### src/rtl/pc_pkg.sv
// Shared definitions for the PC sequencer: next-PC source encoding,
// default parameter constants and the request priority function.
package pc_pkg;

    localparam int unsigned DEF_WIDTH      = 16;
    localparam int unsigned DEF_STEP       = 2;
    localparam int unsigned DEF_DEPTH      = 4;
    localparam int unsigned DEF_RESET_ADDR = 0;

    typedef enum logic [2:0] {
        SEQ    = 3'd0,
        BRANCH = 3'd1,
        JUMP   = 3'd2,
        CALL   = 3'd3,
        RET    = 3'd4,
        HOLD   = 3'd5
    } next_src_e;

    // Fixed priority: stall > ret > call > jump > branch > sequential.
    function automatic next_src_e select_src(
        input logic stall,
        input logic ret_en,
        input logic call_en,
        input logic jump_en,
        input logic branch_en
    );
        next_src_e src;
        if (stall) begin
            src = HOLD;
        end else if (ret_en) begin
            src = RET;
        end else if (call_en) begin
            src = CALL;
        end else if (jump_en) begin
            src = JUMP;
        end else if (branch_en) begin
            src = BRANCH;
        end else begin
            src = SEQ;
        end
        return src;
    endfunction

endpackage

### src/rtl/pc_ret_stack.sv
// LIFO return-address stack. Contents are not reset; only the depth
// counter is, so a reset empties the stack without touching storage.
module pc_ret_stack
    import pc_pkg::*;
#(
    parameter int unsigned WIDTH = DEF_WIDTH,
    parameter int unsigned DEPTH = DEF_DEPTH,
    localparam int unsigned DW   = $clog2(DEPTH + 1)
) (
    input  logic             clock,
    input  logic             reset,
    input  logic             push_i,
    input  logic             pop_i,
    input  logic [WIDTH-1:0] push_data_i,
    output logic [WIDTH-1:0] pop_data_o,
    output logic [DW-1:0]    depth_o,
    output logic             full_o,
    output logic             empty_o
);

    localparam int unsigned AW = (DEPTH > 1) ? $clog2(DEPTH) : 1;

    logic [WIDTH-1:0] mem_q [DEPTH];
    logic [DW-1:0]    depth_q;
    logic [DW-1:0]    depth_d;
    logic             full;
    logic             empty;
    logic             do_push;
    logic             do_pop;
    logic [AW-1:0]    wr_idx;
    logic [AW-1:0]    top_idx;

    assign full    = (depth_q == DW'(DEPTH));
    assign empty   = (depth_q == '0);
    assign do_pop  = pop_i & ~empty;
    // Pop wins if both arrive; the sequencer never asserts both together.
    assign do_push = push_i & ~pop_i & ~full;
    assign wr_idx  = AW'(depth_q);
    assign top_idx = AW'(depth_q - DW'(1));

    always_comb begin
        depth_d = depth_q;
        if (do_pop) begin
            depth_d = depth_q - DW'(1);
        end else if (do_push) begin
            depth_d = depth_q + DW'(1);
        end
    end

    always_ff @(posedge clock or posedge reset) begin
        if (reset) begin
            depth_q <= '0;
        end else begin
            depth_q <= depth_d;
        end
    end

    always_ff @(posedge clock) begin
        if (do_push) begin
            mem_q[wr_idx] <= push_data_i;
        end
    end

    assign pop_data_o = empty ? '0 : mem_q[top_idx];
    assign depth_o    = depth_q;
    assign full_o     = full;
    assign empty_o    = empty;

endmodule

### src/rtl/pc_sequencer.sv
// Program-counter sequencer: prioritised next-PC selection with
// PC-relative branch, absolute jump, call/return and sticky stack flags.
module pc_sequencer
    import pc_pkg::*;
#(
    parameter int unsigned      WIDTH      = DEF_WIDTH,
    parameter int unsigned      STEP       = DEF_STEP,
    parameter int unsigned      DEPTH      = DEF_DEPTH,
    parameter logic [WIDTH-1:0] RESET_ADDR = WIDTH'(DEF_RESET_ADDR),
    localparam int unsigned     DW         = $clog2(DEPTH + 1)
) (
    input  logic             clock,
    input  logic             reset,
    input  logic             stall,
    input  logic             ret_en,
    input  logic             call_en,
    input  logic             jump_en,
    input  logic [WIDTH-1:0] jump_addr,
    input  logic             branch_en,
    input  logic [WIDTH-1:0] branch_off,
    output logic [WIDTH-1:0] pc,
    output logic [WIDTH-1:0] pc_next_seq,
    output logic [DW-1:0]    stack_depth,
    output logic             stack_overflow,
    output logic             stack_underflow
);

    next_src_e        src;
    logic [WIDTH-1:0] pc_q;
    logic [WIDTH-1:0] pc_d;
    logic [WIDTH-1:0] seq_addr;
    logic [WIDTH-1:0] branch_addr;
    logic             ovf_q;
    logic             ovf_d;
    logic             unf_q;
    logic             unf_d;
    logic             push;
    logic             pop;
    logic [WIDTH-1:0] stk_top;
    logic             stk_full;
    logic             stk_empty;

    assign src         = select_src(stall, ret_en, call_en, jump_en, branch_en);
    assign seq_addr    = pc_q + WIDTH'(STEP);
    assign branch_addr = pc_q + branch_off;

    // A call on a full stack still jumps; only the push is dropped.
    assign push = (src == CALL) & ~stk_full;
    assign pop  = (src == RET) & ~stk_empty;

    always_comb begin
        pc_d  = seq_addr;
        ovf_d = ovf_q;
        unf_d = unf_q;
        unique case (src)
            HOLD:   pc_d = pc_q;
            RET: begin
                if (stk_empty) begin
                    pc_d  = seq_addr;
                    unf_d = 1'b1;
                end else begin
                    pc_d = stk_top;
                end
            end
            CALL: begin
                pc_d = jump_addr;
                if (stk_full) begin
                    ovf_d = 1'b1;
                end
            end
            JUMP:   pc_d = jump_addr;
            BRANCH: pc_d = branch_addr;
            SEQ:    pc_d = seq_addr;
            default: pc_d = seq_addr;
        endcase
    end

    always_ff @(posedge clock or posedge reset) begin
        if (reset) begin
            pc_q  <= RESET_ADDR;
            ovf_q <= 1'b0;
            unf_q <= 1'b0;
        end else begin
            pc_q  <= pc_d;
            ovf_q <= ovf_d;
            unf_q <= unf_d;
        end
    end

    pc_ret_stack #(
        .WIDTH (WIDTH),
        .DEPTH (DEPTH)
    ) u_ret_stack (
        .clock       (clock),
        .reset       (reset),
        .push_i      (push),
        .pop_i       (pop),
        .push_data_i (seq_addr),
        .pop_data_o  (stk_top),
        .depth_o     (stack_depth),
        .full_o      (stk_full),
        .empty_o     (stk_empty)
    );

    assign pc              = pc_q;
    assign pc_next_seq     = seq_addr;
    assign stack_overflow  = ovf_q;
    assign stack_underflow = unf_q;

endmodule
### config.mk
export PLATFORM = ihp-sg13g2
export DESIGN_NAME = pc_sequencer
export DESIGN_NICKNAME = d
export VERILOG_FILES = /design/src/rtl/pc_pkg.sv /design/src/rtl/pc_ret_stack.sv /design/src/rtl/pc_sequencer.sv
export SDC_FILE = /design/constraint.sdc
export NUM_CORES = 1
export LEC_CHECK = 0
export ABC_CLOCK_PERIOD_IN_PS = 6000
export BUFFER_PORTS_ARGS = -buffer_cell sg13g2_buf_2
export CAP_MARGIN = 20
export CORE_MARGIN = 17
export CORE_UTILIZATION = 33
export CTS_CLUSTER_DIAMETER = 40
export CTS_CLUSTER_SIZE = 8
export DETAILED_ROUTE_END_ITERATION = 8
export GPL_TIMING_DRIVEN = 1
export PLACE_DENSITY = 0.49
export SLEW_MARGIN = 20
export SYNTH_ARGS = -nofsm -noshare
export SYNTH_HDL_FRONTEND = slang
export SYNTH_SLANG_ARGS = --single-unit
### constraint.sdc
create_clock -name clock -period 6 [get_ports clock]
set_input_delay 0.9 -clock clock [delete_from_list [all_inputs] [get_ports clock]]
set_output_delay 0.9 -clock clock [all_outputs]
set_load 0.02 [all_outputs]
==> results.md, run 1 <==
* Area grow syn2layout at 19.7%
* Mapped Cells at 570
* Gr ovfl total at 0
* Post-DP HPWL at 16200 µm
* Failing checks: fanout limit
* Main synth FF type: dfrbpq_1
* Finished Cell Area at 11100 µm²
* Die Area at 40600 µm²
* Gpl congestion at 0.436
* Synth top area cells: dfrbpq_1, mux4_1, a21oi_1
* Die width at 201 µm
* Antenna-violating nets left at 0
* Worst-margin pin slew at 0.494 ns
* Worst path max stage delay at 0.29 ns
* First DRT Iteration DRCs at 208
* Top cell type by total area after synthesis: dfrbpq_1
* TAP cells at 0
* Max-fanout violation count at 1
* Highest clock rate at 324 MHz
* Worst Path Buf+Inv at 2
* Final period utilization at 51.4%
* Synth top area share at 45.0%
* # nets final at 763
* Startpoint types: flip-flop
* Hold_buf cts at 0
* Peak fanout along the critical path at 8
* GRT Overall Usage at 6.90%
* Non-Filler Instances at 733
* TNS Setup at 0 ns
* Mean number of vias per cell at 6.13
* Crit path cell chain: and4_1 -> nand4_1 -> nor3_2 -> and4_2 -> nand3_1 -> xnor2_1 -> inv_1 -> buf_2
* Dpl cells at 705
* I/O pins at 76
* Clock transition at the registers of the reported paths at 0.03 ns
* Rel. slew slack at 80.3%
* Bufs on Longest Clock Path at 2
* Initial antenna violation count at 0
* Power density cells at 241 nW/µm²
* Critical path endpoint category: primary output
* First-pass GRT wire length at 31600 µm
* Worst-Skew Late Latency at 0.30 ns
* Lkg Pwr at 1060 nW
* Unrepaired setup endpoints after global routing: false
* Post-CTS Setup Inserts at 0
* Port Buffers at 75
* Initial Utilization at 34.1%
* Most frequent cells after synthesis: dfrbpq_1, nor2_1, a21oi_1, o21ai_1, inv_1
* Placement Cell Area at 10300 µm²
* Max IR drop VDD at 3.13 mV
* Layout cell share with drive strength beyond 1 at 13.1%
* CTS Sinks at 85
* Number of CTS-inserted buffers at 17
* Chip height at 201 µm
* Synth unique cells at 33
* Final hold violations at 0
* N_diodes at 0
* DR vias at 4494
* CTS tree: done
* Crit-path leading delay family: simple AND/OR/NAND/NOR gates
* Clock root buffer: buf_8
* Synth Warn # at 1
* Setup violators final at 0
* Min-Delay Path Class: reg -> reg
* DRT Pass-1 Iters at 4
* Largest net degree at the start of global routing at 17
* Cell with the most instances after synthesis: dfrbpq_1
* DR DRC count at 0
* Row Count at 43
* Critical-path top delay cell: nand4_1
* Syn_area_per_cell at 16.2 µm²
* Arr. time, crit path at 2.18 ns
* Setup CP Type: reg -> out
* Synthesized cell area at 9250 µm²
* Core Footprint at 27200 µm²
* Worst EP required at 5.10 ns
* Vias in the first global route at 4656
* H-tree Lvls at 4
* Outcome: finished with violations
* Skew final at 0.0118 ns
* Period minus WS final at 3.08 ns
* Synthesized flop and latch total at 85
* Post-Route WL at 20400 µm
* MaxCap Viol Count at 0
* Sequential fraction of the synthesis area at 45.0%
* Wirelength per Cell at 27.9 µm
* Cts repair resizes at 0
* Final slew viol count at 0
[area by class of cell]
type | count | area (µm²)
clock buffers | 17 | 749
clock inverters | 11 | 59.9
fillers | 1709 | 16100
inverters | 41 | 229
multi-input cells | 395 | 4400
flip-flops and latches | 85 | 4160
tie cells | 64 | 464
repair buffers | 120 | 1010
[metal layers]
layer	up-vias	GRT usage, %	wire length [µm]	part of all wire [%]
Metal3	73	11.0	9020	44
Metal5	-	0	0	0
Metal2	2065	17.3	11000	54
Metal4	0	0	382	1.9
Metal1	2356	-	-	-
[flip-flops by register name, summed over array words and instances (netlist names)]
register             count
u_ret_stack.mem_q       64
pc                      16
u_ret_stack.depth_o      3
stack_overflow           1
stack_underflow          1
[placed cells by master (no fill, tap or decap), types with 16 or more instances in the layout]
cell,count
xnor2_1,22
nand2_1,39
buf_1,45
buf_16,16
a221oi_1,23
nor2_1,64
buf_2,75
dfrbpq_1,85
inv_1,51
a21oi_1,62
a21o_1,23
tiehi,64
o21ai_1,54
mux4_1,16
[kinds of logic after synthesis]
family | Yosys count | share of synthesized area, %
compound gates | 177 | 19.9
xor+xnor | 26 | 4.08
buf+inv | 89 | 7.35
flops | 85 | 45.0
mux | 25 | 8.35
other cells | 1 | 0.0784
simple gates | 167 | 15.2
[per-stage QoR]
step           hold slack (ns)  power, mW  worst slack [ns]  utilization [%]
5_1_grt                  0.301       2.82              2.67             40.8
4_1_cts                  0.284       2.69              2.87             40.8
2_1_floorplan            0.262       1.84              3.49                -
6_report                 0.281       2.67              2.92             40.8
3_3_place_gp             0.271       2.07              3.15             37.8
3_5_place_dp             0.275       2.09              3.08             37.8
[power breakdown]
part / internal (mW) / switching [mW] / total [mW]
sequential: 1.12 / 0.117 / 1.24
combinational: 0.355 / 0.481 / 0.837
clock: 0.404 / 0.191 / 0.596
[worst paths after layout]
path / slack (ns) / start / to / cells past startpoint
worst max register to register: 3.53 / pc[4]$_DFFE_PP0N_ / pc[15]$_DFFE_PP0N_ / 11
worst min register to register: 0.28 / stack_overflow$_DFFE_PP0P_ / stack_overflow$_DFFE_PP0P_ / 1
worst max-delay path: 2.92 / pc[4]$_DFFE_PP0N_ / pc_next_seq[15] / 8
min in group asynchronous: 0.98 / reset / pc[7]$_DFFE_PP0N_ / 2
worst min-delay path: 0.28 / stack_overflow$_DFFE_PP0P_ / stack_overflow$_DFFE_PP0P_ / 1
max in group asynchronous: 4.66 / reset / u_ret_stack.depth_o[1]$_DFFE_PP0P_ / 3
(Power assumes the default switching activity.)
==> inputs of run 2 (changes only) <==
ABC_CLOCK_PERIOD_IN_PS = 2800   (was 6000)
PLACE_DENSITY = 0.51   (was 0.49)
clock period = 2.8 ns   (was 6 ns; I/O delays follow)
==> results.md, run 2 (synthesized netlist as in run 1, its figures left out) <==
* Post-Route WL at 20600 µm (+0.69%)
* Period minus WS final at 2.59 ns
* Final slew viol count at 0 (unchanged)
* Worst Path Buf+Inv at 2 (unchanged)
* Antenna-violating nets left at 0 (unchanged)
* GRT Overall Usage at 6.89% (-0.012 points)
* Setup CP Type: reg -> out
* Post-DP HPWL at 16400 µm (+1.4%)
* Largest net degree at the start of global routing at 17 (unchanged)
* Gr ovfl total at 0 (unchanged)
* I/O pins at 76 (unchanged)
* Peak fanout along the critical path at 8 (unchanged)
* Commonest cells after routing, fill and taps aside: dfrbpq_1, buf_2, nor2_1, tiehi, a21oi_1
* Outcome: finished with violations
* Pwr Total at 5.71 mW (+110%)
* N_diodes at 0 (unchanged)
* Vias in the first global route at 4544 (-2.4%)
* End-of-flow core utilization at 40.8% (+0.054 points)
* Placement Cell Area at 10300 µm² (+0.14%)
* Clock root buffer: buf_8
* Initial Utilization at 34.1% (unchanged)
* Metal3 WL at 8690 µm (-3.7%)
* Finished Cell Area at 11100 µm² (+0.13%)
* Area grow syn2layout at 19.8%
* Startpoint types: flip-flop
* Worst path max stage delay at 0.30 ns (about the same)
* DR vias at 4600 (+2.4%)
* Top reg by flops: u_ret_stack.mem_q
* Worst-margin pin slew at 0.425 ns (-0.0692 ns)
* Core Footprint at 27200 µm² (unchanged)
* Cts repair resizes at 0 (unchanged)
* # nets final at 763 (unchanged)
* First DRT Iteration DRCs at 224 (+7.7%)
* TAP cells at 0 (unchanged)
* Max IR drop VDD at 9.66 mV (+210%)
* Crit path cell chain: and4_1 -> nand4_1 -> nor3_2 -> and4_2 -> nand3_1 -> xnor2_1 -> inv_1 -> buf_2
* CTS tree: done
* Mean number of vias per cell at 6.28 (+2.4%)
* Critical path endpoint category: primary output
* Worst EP required at 2.38 ns (-2.72 ns)
* Hold_buf cts at 0 (unchanged)
* Setup violators final at 0 (unchanged)
* CTS Sinks at 85 (unchanged)
* Die width at 201 µm (unchanged)
* Power density cells at 515 nW/µm² (+110%)
* MaxCap Viol Count at 0 (unchanged)
* Final hold violations at 0 (unchanged)
* Port Buffers at 75 (unchanged)
* H-tree Lvls at 4 (unchanged)
* Chip height at 201 µm (unchanged)
* TNS Setup at 0 ns (unchanged)
* Gpl congestion at 0.436 (unchanged)
* Highest clock rate at 385 MHz
* Most common cell after layout, fill and taps aside: dfrbpq_1
* Fillcell total at 1713 (+0.23%)
* Arr. time, crit path at 2.17 ns (about the same)
* Die Area at 40600 µm² (unchanged)
* Number of CTS-inserted buffers at 17 (unchanged)
* Unrepaired setup endpoints after global routing: false
* Initial antenna violation count at 0 (unchanged)
* Worst-Skew Late Latency at 0.30 ns (about the same)
* Wire length on Metal2 at 11200 µm (+1.7%)
* DRT Pass-1 Iters at 4 (unchanged)
* Skew final at 0.00602 ns (-0.00578 ns)
* Bufs on Longest Clock Path at 2 (unchanged)
* Max-fanout violation count at 1 (unchanged)
* Critical-path top delay cell: nand4_1
* Lkg Pwr at 1060 nW (about the same)
* DR DRC count at 0 (unchanged)
* First-pass GRT wire length at 31300 µm (-0.96%)
* Min-Delay Path Class: reg -> reg
* Wirelength per Cell at 28.1 µm (+0.69%)
* Routed Metal4 length at 672 µm (+76%)
* Layout cell share with drive strength beyond 1 at 13.8% (+0.68 points)
* Max reg flops at 64 (unchanged)
* Final period utilization at 92.6%
* Rel. slew slack at 83.0% (+2.8 points)
* Post-CTS Setup Inserts at 0 (unchanged)
* Row Count at 43 (unchanged)
* Clock transition at the registers of the reported paths at 0.03 ns (about the same)
* Crit-path leading delay family: simple AND/OR/NAND/NOR gates
* Failing checks: fanout limit
==> run 2: cell types whose count changed in the layout (fill, tap and decap cells not counted) <==
cell / before / now
buf_2: 75 / 79
buf_4: 0 / 1
buf_1: 45 / 40
==> run 2: final cells by class <==
type | count | area (µm²) | share of cell area, %
multi-input cells | 395 | 4400 | 39.7
repair buffers | 120 | 1020 | 9.21
clock inverters | 11 | 59.9 | 0.540
tie cells | 64 | 464 | 4.19
flip-flops and latches | 85 | 4160 | 37.5
inverters | 41 | 229 | 2.06
clock buffers | 17 | 749 | 6.76
==> run 2: per-layer routing <==
metal   up-vias  global-route usage (%)  part of all wire, %
Metal3      130                    10.3                   42
Metal2     2123                    17.9                   55
Metal4        0                   0.110                  3.3
Metal1     2347                       -                    -
Metal5        -                       0                    0
==> run 2: worst paths after layout <==
kind	start	depth (start not counted)	slack, ns	end
worst max-delay path	pc[3]$_DFFE_PP0N_	8	0.21	pc_next_seq[15]
max in group asynchronous	reset	4	1.81	pc[3]$_DFFE_PP0N_
worst min register to register	u_ret_stack.mem_q[0][3]$_DFFE_PP_	2	0.29	u_ret_stack.mem_q[0][3]$_DFFE_PP_
min in group asynchronous	reset	2	0.42	pc[12]$_DFFE_PP0N_
worst max register to register	pc[3]$_DFFE_PP0N_	11	0.36	pc[15]$_DFFE_PP0N_
worst min-delay path	u_ret_stack.mem_q[0][3]$_DFFE_PP_	2	0.29	u_ret_stack.mem_q[0][3]$_DFFE_PP_
==> run 2: through the flow <==
| step | instances | hold WS [ns] | worst slack (ns) |
|---|---|---|---|
| final | 733 | 0.285 | 0.206 |
| after global routing | 733 | 0.297 | 0.0486 |
| after CTS | 733 | 0.287 | 0.208 |
| after detailed placement | 705 | 0.280 | 0.403 |
| after global placement | 705 | 0.271 | 0.522 |
| after floorplan | 633 | 0.262 | 0.559 |
==> run 2: worst register-to-register path: stages (launching register included) <==
cell and delay (ns):
dfrbpq_1 0.27, and4_1 0.26, nand4_1 0.30, nor3_2 0.21, and4_2 0.26, nand3_1 0.12, xnor2_1 0.26, inv_1 0.10
a221oi_1 0.22, and4_1 0.20, mux2_1 0.11, nor4_2 0.04
==> run 2: report_power, final <==
group          internal, mW  switching, mW
combinational         0.764           1.03
clock                 0.867          0.403
sequential             2.40          0.252
==> inputs of run 3 (changes only) <==
--- a/constraint.sdc
+++ b/constraint.sdc
@@ -3,2 +3,2 @@
 set_output_delay 0.42 -clock clock [all_outputs]
-set_load 0.02 [all_outputs]
+set_load 0.01 [all_outputs]
==> results.md, run 3 (synthesized netlist as in run 1, its figures left out) <==
* Outcome: finished with violations
* Failing checks: fanout limit
* Combinational power share at 30.3% (-1.1 points)
* Highest clock rate at 395 MHz (+2.5%)
* Wirelength per Cell at 27.9 µm (-0.67%)
* End-of-flow core utilization at 40.8% (unchanged)
* Reg2Reg Setup Slack at 0.39 ns (+0.03 ns)
* Post-Place Worst Slack at 0.399 ns (-0.00391 ns)
* Unrepaired setup endpoints after global routing: false
* Layout cell share with drive strength beyond 1 at 13.8% (unchanged)
* Internal power at 4.03 mW (about the same)
* GRT Overall Usage at 6.85% (-0.034 points)
* Setup violators final at 0 (unchanged)
* Peak fanout along the critical path at 8 (unchanged)
* Arr. time, crit path at 2.11 ns (-0.06 ns)
* I/O pins at 76 (unchanged)
* Final slew viol count at 0 (unchanged)
* Largest net degree at the start of global routing at 17 (unchanged)
* Area grow syn2layout at 19.8% (unchanged)
* Post-CTS Setup Inserts at 0 (unchanged)
* Max IR drop VDD at 3.96 mV (-59%)
* Worst-Skew Late Latency at 0.30 ns (about the same)
* Final period utilization at 90.4% (-2.3 points)
* Crit path cell chain: and4_1 -> nand4_1 -> nor3_2 -> and4_2 -> nand3_1 -> xnor2_1 -> inv_1 -> buf_2
* Clock transition at the registers of the reported paths at 0.03 ns (about the same)
* Fillcell total at 1705 (-0.47%)
* Die Area at 40600 µm² (unchanged)
* Worst r2r path cells at 11 (unchanged)
* DR DRC count at 0 (unchanged)
* Worst setup path endpoint: pc_next_seq[15]
* Reg2reg end: pc[15]$_DFFE_PP0N_
* Period minus WS final at 2.53 ns (-0.0643 ns)
* Share of power burned in registers at 47.2% (+0.8 points)
* Critical-path top delay cell: nand4_1
* Post-Route WL at 20400 µm (-0.67%)
* Gpl congestion at 0.436 (unchanged)
* Gr ovfl total at 0 (unchanged)
* Antenna-violating nets left at 0 (unchanged)
* Skew final at 0.00349 ns (-0.00252 ns)
* Dpl cells at 705 (unchanged)
* Cts repair resizes at 0 (unchanged)
* Final hold violations at 0 (unchanged)
* Bufs on Longest Clock Path at 2 (unchanged)
* First DRT Iteration DRCs at 271 (+21%)
* N_diodes at 0 (unchanged)
* # nets final at 763 (unchanged)
* Critical path endpoint category: primary output
* Number of CTS-inserted buffers at 17 (unchanged)
* MaxCap Viol Count at 0 (unchanged)
* Max-fanout violation count at 1 (unchanged)
* Port Buffers at 75 (unchanged)
* Clock root buffer: buf_8
* Clk network pwr share at 22.6% (+0.4 points)
* Hold_ws at 0.285 ns (+0.000311 ns)
* Worst-margin pin slew at 0.438 ns (+0.0130 ns)
* Non-Filler Instances at 733 (unchanged)
* Placement Cell Area at 10300 µm² (unchanged)
* Initial Utilization at 34.1% (unchanged)
* Power density cells at 507 nW/µm² (-1.5%)
* Post-DP HPWL at 16300 µm (-0.37%)
* TAP cells at 0 (unchanged)
* Worst EP required at 2.38 ns (about the same)
* H-tree Lvls at 4 (unchanged)
* Die width at 201 µm (unchanged)
* CTS Sinks at 85 (unchanged)
* Top reg by flops: u_ret_stack.mem_q
* Commonest cells after routing, fill and taps aside: dfrbpq_1, buf_2, nor2_1, tiehi, a21oi_1
* Lkg Pwr at 1060 nW (+0.15%)
* CTS tree: done
* Crit path from: pc[3]$_DFFE_PP0N_
* Most common cell after layout, fill and taps aside: dfrbpq_1
* Rel. slew slack at 82.5% (-0.52 points)
* Sw Ratio at 28.4% (-1.0 points)
* Hold_buf cts at 0 (unchanged)
* Min-Delay Path Class: reg -> reg
* Row Count at 43 (unchanged)
* First-pass GRT wire length at 31200 µm (-0.30%)
* RR Startpoint: pc[3]$_DFFE_PP0N_
* Core Footprint at 27200 µm² (unchanged)
* Setup CP Type: reg -> out
* DR vias at 4502 (-2.1%)
* Finished Cell Area at 11100 µm² (unchanged)
* Max reg flops at 64 (unchanged)
* Mean number of vias per cell at 6.14 (-2.1%)
* Pwr Total at 5.63 mW (-1.5%)
* Vias in the first global route at 4596 (+1.1%)
* Startpoint types: flip-flop
* Psw at 1.60 mW (-5.0%)
* Final setup slack of the worst path at 0.270 ns (+0.0643 ns)
* TNS Setup at 0 ns (unchanged)
* Initial antenna violation count at 0 (unchanged)
* DRT Pass-1 Iters at 5 (+1)
* Worst path max stage delay at 0.30 ns (about the same)
* Chip height at 201 µm (unchanged)
## run 3: cell counts in the layout (fill, tap and decap cells not counted)
No cell type changed its count.
## run 3: cell type report
cell class	instances	area [µm²]	share of cell area, %
Multi-Input combinational cell	395	4400	39.7
Clock buffer	17	749	6.76
Timing Repair Buffer	120	1020	9.21
Inverter	41	229	2.06
Sequential cell	85	4160	37.5
Tie cell	64	464	4.19
Clock inverter	11	59.9	0.540
## run 3: how the worst min path moves through the flow
stage,start,to,slack (ns),cells past startpoint
final,u_ret_stack.mem_q[0][13]$_DFFE_PP_,u_ret_stack.mem_q[0][13]$_DFFE_PP_,0.29,2
after global routing,u_ret_stack.mem_q[0][13]$_DFFE_PP_,u_ret_stack.mem_q[0][13]$_DFFE_PP_,0.30,2
after CTS,u_ret_stack.mem_q[0][13]$_DFFE_PP_,u_ret_stack.mem_q[0][13]$_DFFE_PP_,0.28,2
after floorplan,u_ret_stack.mem_q[0][1]$_DFFE_PP_,u_ret_stack.mem_q[0][1]$_DFFE_PP_,0.26,2
after global placement,u_ret_stack.mem_q[0][7]$_DFFE_PP_,u_ret_stack.mem_q[0][7]$_DFFE_PP_,0.27,2
after detailed placement,u_ret_stack.mem_q[0][13]$_DFFE_PP_,u_ret_stack.mem_q[0][13]$_DFFE_PP_,0.28,2
## run 3: power by group through the flow
stage / combinational, mW / sequential, mW / clock (mW)
floorplan: 1.28 / 2.58 / 0
global placement: 1.70 / 2.65 / 0
detailed placement: 1.72 / 2.67 / 0
CTS: 1.73 / 2.66 / 1.29
global route: 1.90 / 2.70 / 1.34
finish: 1.70 / 2.65 / 1.27
## run 3: worst max-delay path, delay by kind of cell, from the launching register on
family / cells / cell delay [ns]
AND/OR/NAND/NOR: 5 / 1.12
flip-flops: 1 / 0.25
XOR/XNOR: 1 / 0.24
buffers and inverters: 2 / 0.21
## run 3: metal layers
metal | wire length, µm | GRT usage, % | share of wire [%]
Metal5 | 0 | 0 | 0
Metal4 | 541 | 0.143 | 2.6
Metal3 | 8640 | 10.4 | 42
Metal2 | 11300 | 17.7 | 55
